`config.mk`:
```
export PLATFORM = asap7
export DESIGN_NAME = shift_reg_ctrl
export DESIGN_NICKNAME = d
export VERILOG_FILES = /design/src/rtl/shift_ctrl_pkg.sv /design/src/rtl/shift_reg_ctrl_settle_timer.sv /design/src/rtl/shift_reg_ctrl.sv
export SDC_FILE = /design/constraint.sdc
export NUM_CORES = 1
export LEC_CHECK = 0
export BUFFER_PORTS_ARGS = -buffer_cell BUFx2_ASAP7_75t_R
export CAP_MARGIN = 20
export CORE_ASPECT_RATIO = 1.5
export CORE_MARGIN = 1.2
export CORE_UTILIZATION = 45
export CORNER = WC
export CTS_BUF_LIST = BUFx8_ASAP7_75t_R
export DETAILED_ROUTE_END_ITERATION = 16
export PLACE_DENSITY_LB_ADDON = 0.25
export RECOVER_POWER = 50
export SETUP_SLACK_MARGIN = 10.0
export SLEW_MARGIN = 20
export SYNTH_ARGS = -nofsm -noshare
export SYNTH_HDL_FRONTEND = slang
export SYNTH_HIERARCHICAL = 1
export SYNTH_MINIMUM_KEEP_SIZE = 0
export SYNTH_SLANG_ARGS = --single-unit
```
`constraint.sdc`:
```
# times in ps, capacitances in fF
create_clock -name clk -period 300 [get_ports clk]
set_input_delay 60 -clock clk [delete_from_list [all_inputs] [get_ports clk]]
set_output_delay 60 -clock clk [all_outputs]
set_load 2 [all_outputs]
```
`src/rtl/shift_ctrl_pkg.sv`:
```
// Shared encodings for the shift-register sequencer.
//   op_e    : command op codes seen on cmd_op
//   sel_e   : datapath MUX select codes driven on mux_sel
//   state_e : sequencer FSM states
//   op_to_sel() maps a command op onto the MUX leg that performs it.
package shift_ctrl_pkg;

    typedef enum logic [1:0] {
        OP_LOAD = 2'b00,
        OP_SHL  = 2'b01,
        OP_SHR  = 2'b10,
        OP_ROTR = 2'b11
    } op_e;

    typedef enum logic [1:0] {
        SEL_HOLD  = 2'b00,
        SEL_LOAD  = 2'b01,
        SEL_LEFT  = 2'b10,
        SEL_RIGHT = 2'b11
    } sel_e;

    typedef enum logic [1:0] {
        S_IDLE   = 2'b00,
        S_SETTLE = 2'b01,
        S_STROBE = 2'b10,
        S_DONE   = 2'b11
    } state_e;

    // Rotate-right uses the right-shift leg; rot_en feeds Q[0] back in.
    function automatic logic [1:0] op_to_sel(input logic [1:0] op);
        logic [1:0] sel;
        case (op)
            OP_LOAD: sel = SEL_LOAD;
            OP_SHL:  sel = SEL_LEFT;
            default: sel = SEL_RIGHT;
        endcase
        return sel;
    endfunction

endpackage

```
`src/rtl/shift_reg_ctrl_settle_timer.sv`:
```
// settle_timer: loadable down-counter that times the MUX settle interval.
//   clk, reset : rising-edge clock, synchronous active-high reset
//   start      : load the counter; the settle interval begins next cycle
//   expired    : high in the last cycle of the interval
// The interval is SETTLE cycles long starting the cycle after start.
// With SETTLE=0 there is no interval and expired simply follows start.
module settle_timer #(
    parameter int SETTLE = 1
) (
    input  logic clk,
    input  logic reset,
    input  logic start,
    output logic expired
);

    localparam int TW = (SETTLE > 1) ? $clog2(SETTLE) : 1;
    localparam logic [TW-1:0] RELOAD = TW'((SETTLE > 0) ? SETTLE - 1 : 0);

    logic [TW-1:0] cnt;

    always_ff @(posedge clk) begin
        if (reset)
            cnt <= '0;
        else if (start)
            cnt <= RELOAD;
        else if (cnt != '0)
            cnt <= cnt - TW'(1);
    end

    assign expired = (SETTLE == 0) ? start : (cnt == '0);

endmodule

```
`src/rtl/shift_reg_ctrl.sv`:
```
// shift_reg_ctrl: sequencer for the 4-bit MUX-based shift register.
//   clk, reset          : rising-edge clock, synchronous active-high reset
//   cmd_valid/cmd_ready : command handshake, ready only while idle
//   cmd_op, cmd_cnt     : op (LOAD/SHL/SHR/ROTR) and step count
//   mux_sel, mux_enb    : datapath MUX select, active-low MUX enable
//   rot_en              : routes Q[0] to serial-in (ROTR)
//   reg_ce              : one-cycle capture strobe per step
//   busy, done          : command in progress / completion pulse
//   steps_left          : strobes remaining in current command
// All outputs are registered; they are loaded from the next-state value so
// they line up with the state they describe.
module shift_reg_ctrl
    import shift_ctrl_pkg::*;
#(
    parameter int SETTLE = 1,
    parameter int CNT_W  = 3
) (
    input  logic             clk,
    input  logic             reset,
    input  logic             cmd_valid,
    output logic             cmd_ready,
    input  logic [1:0]       cmd_op,
    input  logic [CNT_W-1:0] cmd_cnt,
    output logic [1:0]       mux_sel,
    output logic             mux_enb,
    output logic             rot_en,
    output logic             reg_ce,
    output logic             busy,
    output logic             done,
    output logic [CNT_W-1:0] steps_left
);

    // After acceptance or a non-final strobe the FSM waits out the settle
    // interval, or goes straight to the strobe when there is none.
    localparam state_e S_GAP = (SETTLE > 0) ? S_SETTLE : S_STROBE;

    state_e           state, state_n;
    logic             accept;
    logic [CNT_W-1:0] eff_cnt;
    logic [CNT_W-1:0] steps_dec;
    logic             tmr_start;
    logic             tmr_expired;

    settle_timer #(.SETTLE(SETTLE)) u_timer (
        .clk     (clk),
        .reset   (reset),
        .start   (tmr_start),
        .expired (tmr_expired)
    );

    always_comb begin
        state_n   = state;
        accept    = cmd_valid && cmd_ready;
        eff_cnt   = (cmd_op == OP_LOAD) ? CNT_W'(1) : cmd_cnt;
        steps_dec = steps_left - CNT_W'(1);
        case (state)
            S_IDLE:   if (accept) state_n = (eff_cnt == '0) ? S_DONE : S_GAP;
            S_SETTLE: if (tmr_expired) state_n = S_STROBE;
            S_STROBE: state_n = (steps_dec != '0) ? S_GAP : S_DONE;
            S_DONE:   state_n = S_IDLE;
            default:  state_n = S_IDLE;
        endcase
        tmr_start = (state_n == S_SETTLE) && (state != S_SETTLE);
    end

    always_ff @(posedge clk) begin
        if (reset) begin
            state      <= S_IDLE;
            cmd_ready  <= 1'b1;
            busy       <= 1'b0;
            done       <= 1'b0;
            reg_ce     <= 1'b0;
            mux_sel    <= SEL_HOLD;
            mux_enb    <= 1'b1;
            rot_en     <= 1'b0;
            steps_left <= '0;
        end else begin
            state     <= state_n;
            cmd_ready <= (state_n == S_IDLE);
            busy      <= (state_n != S_IDLE);
            done      <= (state_n == S_DONE);
            reg_ce    <= (state_n == S_STROBE);

            // A zero-count command never touches the MUX controls.
            if (accept && eff_cnt != '0) begin
                mux_sel    <= op_to_sel(cmd_op);
                mux_enb    <= 1'b0;
                rot_en     <= (cmd_op == OP_ROTR);
                steps_left <= eff_cnt;
            end

            if (state == S_STROBE)
                steps_left <= steps_dec;

            // Release the MUX as DONE begins, one cycle after the last strobe.
            if (state_n == S_DONE) begin
                mux_sel <= SEL_HOLD;
                mux_enb <= 1'b1;
                rot_en  <= 1'b0;
            end
        end
    end

endmodule
```
==> metrics.txt, run 1 <==
crit-path max FO=6; highest clock rate=3296 MHz; count of input and output buffers=18; Hold WC Path Type=input pin to flop; DP Wirelength=167.4 um; CTS Buffer Depth=2; part of the power in combinational logic=30.2%; Antenna Violating Nets Remaining=0; Tcrit/Tclk final=101.1%; fin worst setup slack=-3.397 ps; cell area after layout=16.13 um^2; crit path launch type=flop; hold_ws=51.26 ps; Peak supply drop=3.650 mV; status=finished, violations left; Starting DRT DRC Count=13; DRC violations left=0; first-pass GRT wire length=347 um; WP data required=340 ps; post-layout net count=136; Critical Path Max Stage Delay=94 ps; CP endpoint kind=flop; Avg Vias per Cell=5.112; hold depth=3; largest net degree at the start of global routing=10; P_sw=0.00003687 W; num rows=21; ANT cells=0; minimum clock period after layout=303.4 ps; number of global-route vias before repair=892; M3 wire length=97 um; final WL=196 um; GP Congestion=0.4764; CTS buffer count=3; max_cap viols=0; Static Leakage=202.9 nW; Worst R2R Setup Slack=-3 ps; Routed wire per std cell=1.160 um; sw frac=25.13%; Reg2Reg Depth=5; max_slew headroom=69.28%; Synth Instances=83; Final Hold Vio Count=0; clock slew seen by the registers of the worst setup and hold paths=19 ps; final core occ=72.15%; IO Count=19; vias=864; Internal Power=0.0001096 W; CP Buf/Inv Count=1; clk root buf=BUFx8; GRT Total Usage=5.059%; failing checks=negative setup slack; GR Overflow Total=0; final setup fails=4; synthesized area=10.85 um^2; DP Area=14.96 um^2; Max stage delay cell, worst path=DFFHQNx1; Warnings, synthesis=33; Mean Syn Cell Area=0.1307 um^2; share of cells above drive strength 1=54.33%; Post-Syn Nets=91; Worst-Margin Slew=98.29 ps; DRT M2 WL=67 um; P per Cell Area=9098 nW/um^2; DRT Pass-1 Iters=2; Setup CP Type=flop to flop; initial core utilization=48.53%; unrepaired setup endpoints after global routing=true; H-tree levels=1; Stages on worst setup path=5; die height=8.412 um; Clk pwr share=34.0%; Slew Limit Fails=0; Clock Latency Late Sink=61 ps; core area=22.35 um^2; Crit path max-delay family=flip-flops; synthesis-to-layout area growth=48.65%; Die Area=53.90 um^2; Layout Skew=1.830 ps; CP arrival=343 ps; TritonCTS clock tree=done; Flop pwr share=35.8%; Setup TNS=-10.34 ps; DR WL M4=16 um; crit path cell chain=AND2x4, AND3x1, AO221x2, BUFx6f, AOI221x1; DIE WIDTH=6.408 um; CTS sink cnt=14
-- cells in the final DEF (no fill, tap or decap), drive strengths merged --
master	instances
BUF	46
INV	17
DFFHQN	14
AND2	6
OR3	5
OR4	4
AO21	4
AND3	4
OA21	3
AOI221	3
NAND2	3
AND4	3
AO221	3
AO32	2
NOR2	2
OR2	2
NOR3	1
XNOR2	1
AOI21	1
OAI21	1
AOI211	1
TIELO	1
-- layer usage --
metal / track usage [%] / part of all wire (%) / vias up
M1: - / - / 373
M2: 9.719 / 34 / 432
M3: 10.32 / 49 / 46
M4: 1.773 / 8.2 / 13
M5: 2.967 / 7.7 / 0
M6: 0 / 0 / 0
M7: 0 / 0 / -
-- final timing paths --
| path | from | end |
|---|---|---|
| max | state[0]$_SDFF_PP0_ | rot_en$_SDFFE_PP0P_ |
| min | reset | steps_left[2]$_SDFFE_PP0P_ |
| max reg2reg | state[0]$_SDFF_PP0_ | rot_en$_SDFFE_PP0P_ |
| min reg2reg | u_timer/cnt$_SDFF_PP0_ | reg_ce$_SDFF_PP0_ |
-- worst min-delay path: stages --
cell and delay [ps]:
BUFx2 20, BUFx2 34, AOI211x1 18
-- state kept, by name (all words and copies together), names as in the netlist --
signal,count
steps_left,3
mux_sel,2
state,2
busy,1
cmd_ready,1
done,1
mux_enb,1
reg_ce,1
rot_en,1
u_timer/cnt,1
-- power by group through the flow --
stage / clock network [W] / registers [W] / logic (W)
2_1_floorplan: 0 / 0.0000545 / 0.0000250
5_1_grt: 0.0000518 / 0.0000529 / 0.0000469
3_5_place_dp: 0 / 0.0000539 / 0.0000411
6_report: 0.0000499 / 0.0000526 / 0.0000442
4_1_cts: 0.0000502 / 0.0000526 / 0.0000420
3_3_place_gp: 0 / 0.0000539 / 0.0000407
-- metrics by stage --
stage / worst slack (ps) / cells / total power, W
floorplan: -18.85 / 83 / 0.00007946
global placement: -9.273 / 164 / 0.00009459
detailed placement: -12.12 / 164 / 0.00009502
CTS: -4.565 / 169 / 0.0001449
global route: -14.86 / 169 / 0.0001515
finish: -3.397 / 169 / 0.0001467
-- repair_timing --
item                                    in CTS  in global routing
pin swaps                                    6                  2
cloned                                       0                  0
gates resized for setup                      4                 11
setup buffers                                1                  0
endpoints found under the setup margin      12                 15
hold buffers                                 0                  0
-- final cells by class --
type                    count  area (um^2)
clock buffers               4       0.6998
tie cells                   1      0.04374
flip-flops and latches     14        4.082
fillers                   131        6.226
well taps                  42        1.225
multi-input cells          49        5.876
inverters                  17       0.8311
repair buffers             42        3.368
Power figures use the tool's default switching activity.
==> inputs of run 2 (changes only) <==
--- a/config.mk
+++ b/config.mk
@@ -5,7 +5,7 @@
 export SDC_FILE = /design/constraint.sdc
 export NUM_CORES = 1
 export LEC_CHECK = 0
-export BUFFER_PORTS_ARGS = -buffer_cell BUFx2_ASAP7_75t_R
+export BUFFER_PORTS_ARGS = -buffer_cell BUFx4_ASAP7_75t_R
 export CAP_MARGIN = 20
 export CORE_ASPECT_RATIO = 1.5
 export CORE_MARGIN = 1.2
==> constraint.sdc (replaced) <==
# times in ps, capacitances in fF
create_clock -name clk -period 260 [get_ports clk]
set_input_delay 52 -clock clk [delete_from_list [all_inputs] [get_ports clk]]
set_output_delay 52 -clock clk [all_outputs]
set_load 2 [all_outputs]
==> run 2 against run 1 <==
  * Clock power is 16% higher
  * Largest power group is now combinational logic
  * Critical path depth stayed put
  * Clock-buffer cell count stayed put
  * Critical path type unchanged
  * Design area is 10% higher
  * The run still ends with negative setup slack unresolved
==> metrics.txt, run 2 (synthesis gave the netlist of run 1 again) <==
status=finished, violations left (unchanged); failing checks=negative setup slack (unchanged); max_cap viols=0 (unchanged); register name with the most flops=steps_left (unchanged); GRT Total Usage=5.719% (was 5.059%); Final Hold Vio Count=0 (unchanged); Starting DRT DRC Count=5 (was 13); CTS buffer count=3 (unchanged); die height=8.412 um (unchanged); highest clock rate=3204 MHz (was 3296 MHz); DIE WIDTH=6.408 um (unchanged); final WL=240 um (was 196 um); crit path cell chain=BUFx3, AND3x1, AO221x2, BUFx6f, AOI221x1 (was AND2x4, AND3x1, AO221x2, BUFx6f, AOI221x1); share of cells above drive strength 1=57.66% (was 54.33%); first-pass GRT wire length=388 um (was 347 um); CP Buf/Inv Count=2 (was 1); largest net degree at the start of global routing=9 (was 10); ANT cells=0 (unchanged); Max stage delay cell, worst path=DFFHQNx1 (unchanged); initial core utilization=48.53% (unchanged); Die Area=53.90 um^2 (unchanged); most frequent cells in the layout=BUFx2, DFFHQNx1, INVx1, BUFx6f, BUFx4 (was BUFx2, DFFHQNx1, INVx1, BUFx3, OR3x1); IO Count=19 (unchanged); final setup fails=16 (was 4); Layout Cells excl Fill=179 (was 169); WP data required=299 ps (was 340 ps); clk root buf=BUFx8 (unchanged); clock slew seen by the registers of the worst setup and hold paths=19 ps (about the same); max reg flops=3 (unchanged); core area=22.35 um^2 (unchanged); DRT Pass-1 Iters=2 (unchanged); max_slew headroom=75.26% (was 69.28%); Tcrit/Tclk final=120.1% (was 101.1%); CTS sink cnt=14 (unchanged); GP Congestion=0.4648 (was 0.4764); CP arrival=351 ps (was 343 ps); crit-path max FO=6 (unchanged); Worst-Margin Slew=79.18 ps (was 98.29 ps); DP Wirelength=178.8 um (was 167.4 um); unrepaired setup endpoints after global routing=true (unchanged); placed insts=165 (was 164); vias=930 (was 864); number of global-route vias before repair=895 (was 892); DRC violations left=0 (unchanged); Layout Skew=1.965 ps (was 1.830 ps); P per Cell Area=10140 nW/um^2 (was 9098 nW/um^2); num rows=21 (unchanged); Regs by FF count=steps_left (3), mux_sel (2), state (2) (unchanged); crit path launch type=flop (unchanged); CTS Buffer Depth=2 (unchanged); synthesis-to-layout area growth=64.11% (was 48.65%); count of input and output buffers=18 (unchanged); Antenna Violating Nets Remaining=0 (unchanged); hold_ws=50.17 ps (was 51.26 ps); fin worst setup slack=-52.15 ps (was -3.397 ps); Clock Latency Late Sink=61 ps (about the same); post-layout net count=146 (was 136); Routed wire per std cell=1.341 um (was 1.160 um); Static Leakage=250.5 nW (was 202.9 nW); minimum clock period after layout=312.1 ps (was 303.4 ps); CP endpoint kind=flop (unchanged); H-tree levels=1 (unchanged); hold_buf cts=0 (unchanged); final core occ=79.65% (was 72.15%); GR Overflow Total=0 (unchanged); # fillers=117 (was 131); Avg Vias per Cell=5.196 (was 5.112); Peak supply drop=5.166 mV (was 3.650 mV); Setup CP Type=flop to flop (unchanged); Crit path max-delay family=flip-flops (unchanged); Critical Path Max Stage Delay=93 ps (was 94 ps); TritonCTS clock tree=done (unchanged); commonest non-fill, non-tap cell in the layout=BUFx2 (unchanged); Hold WC Path Type=input pin to flop (unchanged); Slew Limit Fails=0 (unchanged)
[run 2: cell count changes in the layout (fill, tap and decap cells not counted), sizes merged]
cell / previous run / this run
BUF: 46 / 56
[run 2: final timing paths]
path                                from                          to  slack (ps)  depth (start not counted)
setup / recovery     state[1]$_SDFF_PP0_     mux_sel[0]$_SDFFE_PP0P_         -52                          5
hold / removal                     reset  steps_left[1]$_SDFFE_PP0P_          50                          3
setup reg to reg     state[1]$_SDFF_PP0_     mux_sel[0]$_SDFFE_PP0P_         -52                          5
hold reg to reg   u_timer/cnt$_SDFF_PP0_           reg_ce$_SDFF_PP0_          96                          1
[run 2: metrics by stage]
step,setup WS [ps],setup TNS (ps),power [W],cell area [um^2]
after floorplan,-58.84,-459.8,0.00009167,10.85
after global placement,-58.03,-541.3,0.0001129,15.63
after detailed placement,-60.05,-580.6,0.0001136,15.63
after global routing,-62.80,-665.0,0.0001864,17.80
final,-52.15,-534.4,0.0001804,17.80
after CTS,-51.12,-521.2,0.0001774,17.26
[run 2: timing repair]
item,4_1_cts,5_1_grt
setup buffers,7,3
hold endpoints to repair,0,0
endpoints found under the setup margin,19,19
gates resized for setup,16,11
pin swaps,9,6
[run 2: power breakdown]
group / switching, W / internal, W / leakage (nW)
logic: 0.0000255 / 0.0000364 / 198
registers: 0.00000278 / 0.0000577 / 39.6
clock network: 0.0000171 / 0.0000406 / 13.2
[run 2: final cells by class]
type / instances / area (um^2) / area share (%)
inverters: 17 / 0.8311 / 4.668
well taps: 42 / 1.225 / 6.880
flip-flops and latches: 14 / 4.082 / 22.93
repair buffers: 52 / 5.103 / 28.66
tie cells: 1 / 0.04374 / 0.2457
clock buffers: 4 / 0.6998 / 3.931
multi-input cells: 49 / 5.817 / 32.68
[run 2: worst register-to-register path, stage delays in order (launching register included)]
cell and delay (ps):
DFFHQNx1 93, BUFx3 46, AND3x1 26, AO221x2 68, BUFx6f 35, AOI221x1 22
[run 2: per-layer routing]
metal  share of wire [%]  track usage, %  routed length, um
M2                    33           11.01                 80
M4                   7.5           1.542                 18
M3                    53           12.41                126
M6                     0               0                  0
M7                     0               0                  0
M5                   5.8           2.807                 14
==> inputs of run 3 (changes only) <==
--- a/config.mk
+++ b/config.mk
@@ -14,7 +14,6 @@
 export CTS_BUF_LIST = BUFx8_ASAP7_75t_R
 export DETAILED_ROUTE_END_ITERATION = 16
 export PLACE_DENSITY_LB_ADDON = 0.25
-export RECOVER_POWER = 50
 export SETUP_SLACK_MARGIN = 10.0
 export SLEW_MARGIN = 20
 export SYNTH_ARGS = -nofsm -noshare
==> constraint.sdc (replaced) <==
# times in ps, capacitances in fF
create_clock -name clk -period 350 [get_ports clk]
set_input_delay 70 -clock clk [delete_from_list [all_inputs] [get_ports clk]]
set_output_delay 70 -clock clk [all_outputs]
set_load 2 [all_outputs]
==> run 3 against run 2 <==
  * The run now ends clean
  * Wire length is 21% lower
  * Power fell by 39%
  * Die area stayed put
  * Global-route usage is 1.2 points lower
  * Via count fell by 16%
  * Design area shrank 19%
  * Combinational power down 50%
  * Clock power shrank 41%
  * Clock skew shrank 0.45 ps
  * Register-to-register slack improved by 74 ps
  * Largest cell class unchanged
  * Highest routed layer unchanged
==> metrics.txt, run 3 (synthesis gave the netlist of run 1 again) <==
status=finished clean (was finished, violations left); largest net degree at the start of global routing=10 (was 9); DRT Pass-1 Iters=2 (unchanged); CTS Buffer Depth=2 (unchanged); core area=22.35 um^2 (unchanged); DR WL M4=17 um (was 18 um); Setup Fix Bufs, Post-CTS=0 (was 7); synthesis-to-layout area growth=33.73% (was 64.11%); Regs by FF count=steps_left (3), mux_sel (2), state (2) (unchanged); vias=784 (was 930); max_slew headroom=68.71% (was 75.26%); Final Hold Vio Count=0 (unchanged); M3 wire length=95 um (was 126 um); Worst-Margin Slew=100.1 ps (was 79.18 ps); commonest non-fill, non-tap cell in the layout=BUFx4 (was BUFx2); Setup CP Type=flop to flop (unchanged); minimum clock period after layout=327.7 ps (was 312.1 ps); final core occ=64.91% (was 79.65%); Static Leakage=176.3 nW (was 250.5 nW); num rows=21 (unchanged); Worst R2R Setup Slack=22 ps (was -52 ps); capture point of the worst path=done$_SDFF_PP0_ (was mux_sel[0]$_SDFFE_PP0P_); DP Wirelength=154.4 um (was 178.8 um); Hold WC Path Type=input pin to flop (unchanged); Die Area=53.90 um^2 (unchanged); Setup TNS=0 ps (was -534.4 ps); H-tree levels=1 (unchanged); crit-path max FO=8 (was 6); Critical Path Source=state[0]$_SDFF_PP0_ (was state[1]$_SDFF_PP0_); count of input and output buffers=18 (unchanged); most frequent cells in the layout=BUFx4, DFFHQNx1, INVx1, OR3x1, AND2x2 (was BUFx2, DFFHQNx1, INVx1, BUFx6f, BUFx4); CP endpoint kind=flop (unchanged); Antenna Violating Nets Remaining=0 (unchanged); WP data required=392 ps (was 299 ps); Clock Latency Late Sink=60 ps (was 61 ps); # fillers=116 (was 117); max reg flops=3 (unchanged); DRT M2 WL=64 um (was 80 um); number of global-route vias before repair=799 (was 895); max_cap viols=0 (unchanged); share of cells above drive strength 1=43.40% (was 57.66%); Layout Skew=1.514 ps (was 1.965 ps); unrepaired setup endpoints after global routing=false (was true); Starting DRT DRC Count=15 (was 5); die height=8.412 um (unchanged); first-pass GRT wire length=316 um (was 388 um); GP Congestion=0.4604 (was 0.4648); GR Overflow Total=0 (unchanged); Avg Vias per Cell=5.297 (was 5.196); DIE WIDTH=6.408 um (unchanged); Post-CTS Resized=0 (was 16); Routed wire per std cell=1.284 um (was 1.341 um); crit path launch type=flop (unchanged); highest clock rate=3052 MHz (was 3204 MHz); Peak supply drop=3.108 mV (was 5.166 mV); register name with the most flops=steps_left (unchanged); GRT Total Usage=4.518% (was 5.719%); final setup fails=0 (was 16); RR Endpoint=done$_SDFF_PP0_ (was mux_sel[0]$_SDFFE_PP0P_); initial core utilization=48.53% (unchanged); DRC violations left=0 (unchanged); P per Cell Area=7639 nW/um^2 (was 10140 nW/um^2); post-layout net count=116 (was 146); clk root buf=BUFx8 (unchanged); hold_buf cts=0 (unchanged); Tcrit/Tclk final=93.63% (was 120.1%); CTS sink cnt=14 (unchanged); CP arrival=369 ps (was 351 ps); TritonCTS clock tree=done (unchanged); Reg2Reg Depth=4 (was 5); CTS buffer count=3 (unchanged); Worst R2R Start=state[0]$_SDFF_PP0_ (was state[1]$_SDFF_PP0_); final WL=190 um (was 240 um); clock slew seen by the registers of the worst setup and hold paths=18 ps (was 19 ps); ANT cells=0 (unchanged); Slew Limit Fails=0 (unchanged); IO Count=19 (unchanged)
run 3: cell count changes in the layout (fill, tap and decap cells not counted), sizes merged:
cell  before  now
BUF       56   25
run 3: area by class of cell:
| class | count | area (um^2) | area share (%) |
|---|---|---|---|
| clock buffers | 3 | 0.5249 | 3.618 |
| inverters | 17 | 0.8165 | 5.628 |
| multi-input cells | 49 | 5.686 | 39.20 |
| flip-flops and latches | 14 | 4.082 | 28.14 |
| well taps | 42 | 1.225 | 8.442 |
| tie cells | 1 | 0.04374 | 0.3015 |
| repair buffers | 22 | 2.129 | 14.67 |
run 3: where the power goes:
group | switching (W) | internal, W | leakage (nW)
Sequential | 0.00000249 | 0.0000430 | 39.6
Clock | 0.0000115 | 0.0000227 | 9.90
Combinational | 0.0000146 | 0.0000163 | 127
Total | 0.0000286 | 0.0000820 | 176
run 3: how the worst min path moves through the flow:
stage	from	end	slack, ps	depth (start not counted)
5_1_grt	reset	steps_left[2]$_SDFFE_PP0P_	43	2
4_1_cts	reset	steps_left[2]$_SDFFE_PP0P_	41	2
6_report	reset	steps_left[2]$_SDFFE_PP0P_	41	2
2_1_floorplan	reset	steps_left[2]$_SDFFE_PP0P_	64	1
3_3_place_gp	u_timer/cnt$_SDFF_PP0_	reg_ce$_SDFF_PP0_	93	1
3_5_place_dp	u_timer/cnt$_SDFF_PP0_	reg_ce$_SDFF_PP0_	95	1
run 3: layer usage:
metal	track usage (%)	vias up	share of wire, %
M4	1.542	12	8.9
M7	0	-	0
M6	0	0	0
M2	8.687	399	34
M5	2.245	0	6.8
M1	-	332	-
M3	9.547	41	50
run 3: critical path, cell delays in order, from the launching register on:
cell and delay [ps]:
DFFHQNx1 97, AND2x4 41, AND3x1 36, AO221x1 78, AND3x2 57
run 3: stage by stage:
stage / total power, W / instance area (um^2) / setup slack [ps] / std cells / hold slack (ps)
after CTS: 0.0001113 / 14.51 / 21.03 / 148 / 40.92
after global placement: 0.00007747 / 13.98 / 13.42 / 145 / 93.30
after floorplan: 0.00006811 / 10.85 / 29.59 / 83 / 63.79
after detailed placement: 0.00007774 / 13.98 / 10.05 / 145 / 95.27
after global routing: 0.0001144 / 14.51 / 11.31 / 148 / 43.05
final: 0.0001108 / 14.51 / 22.31 / 148 / 40.77
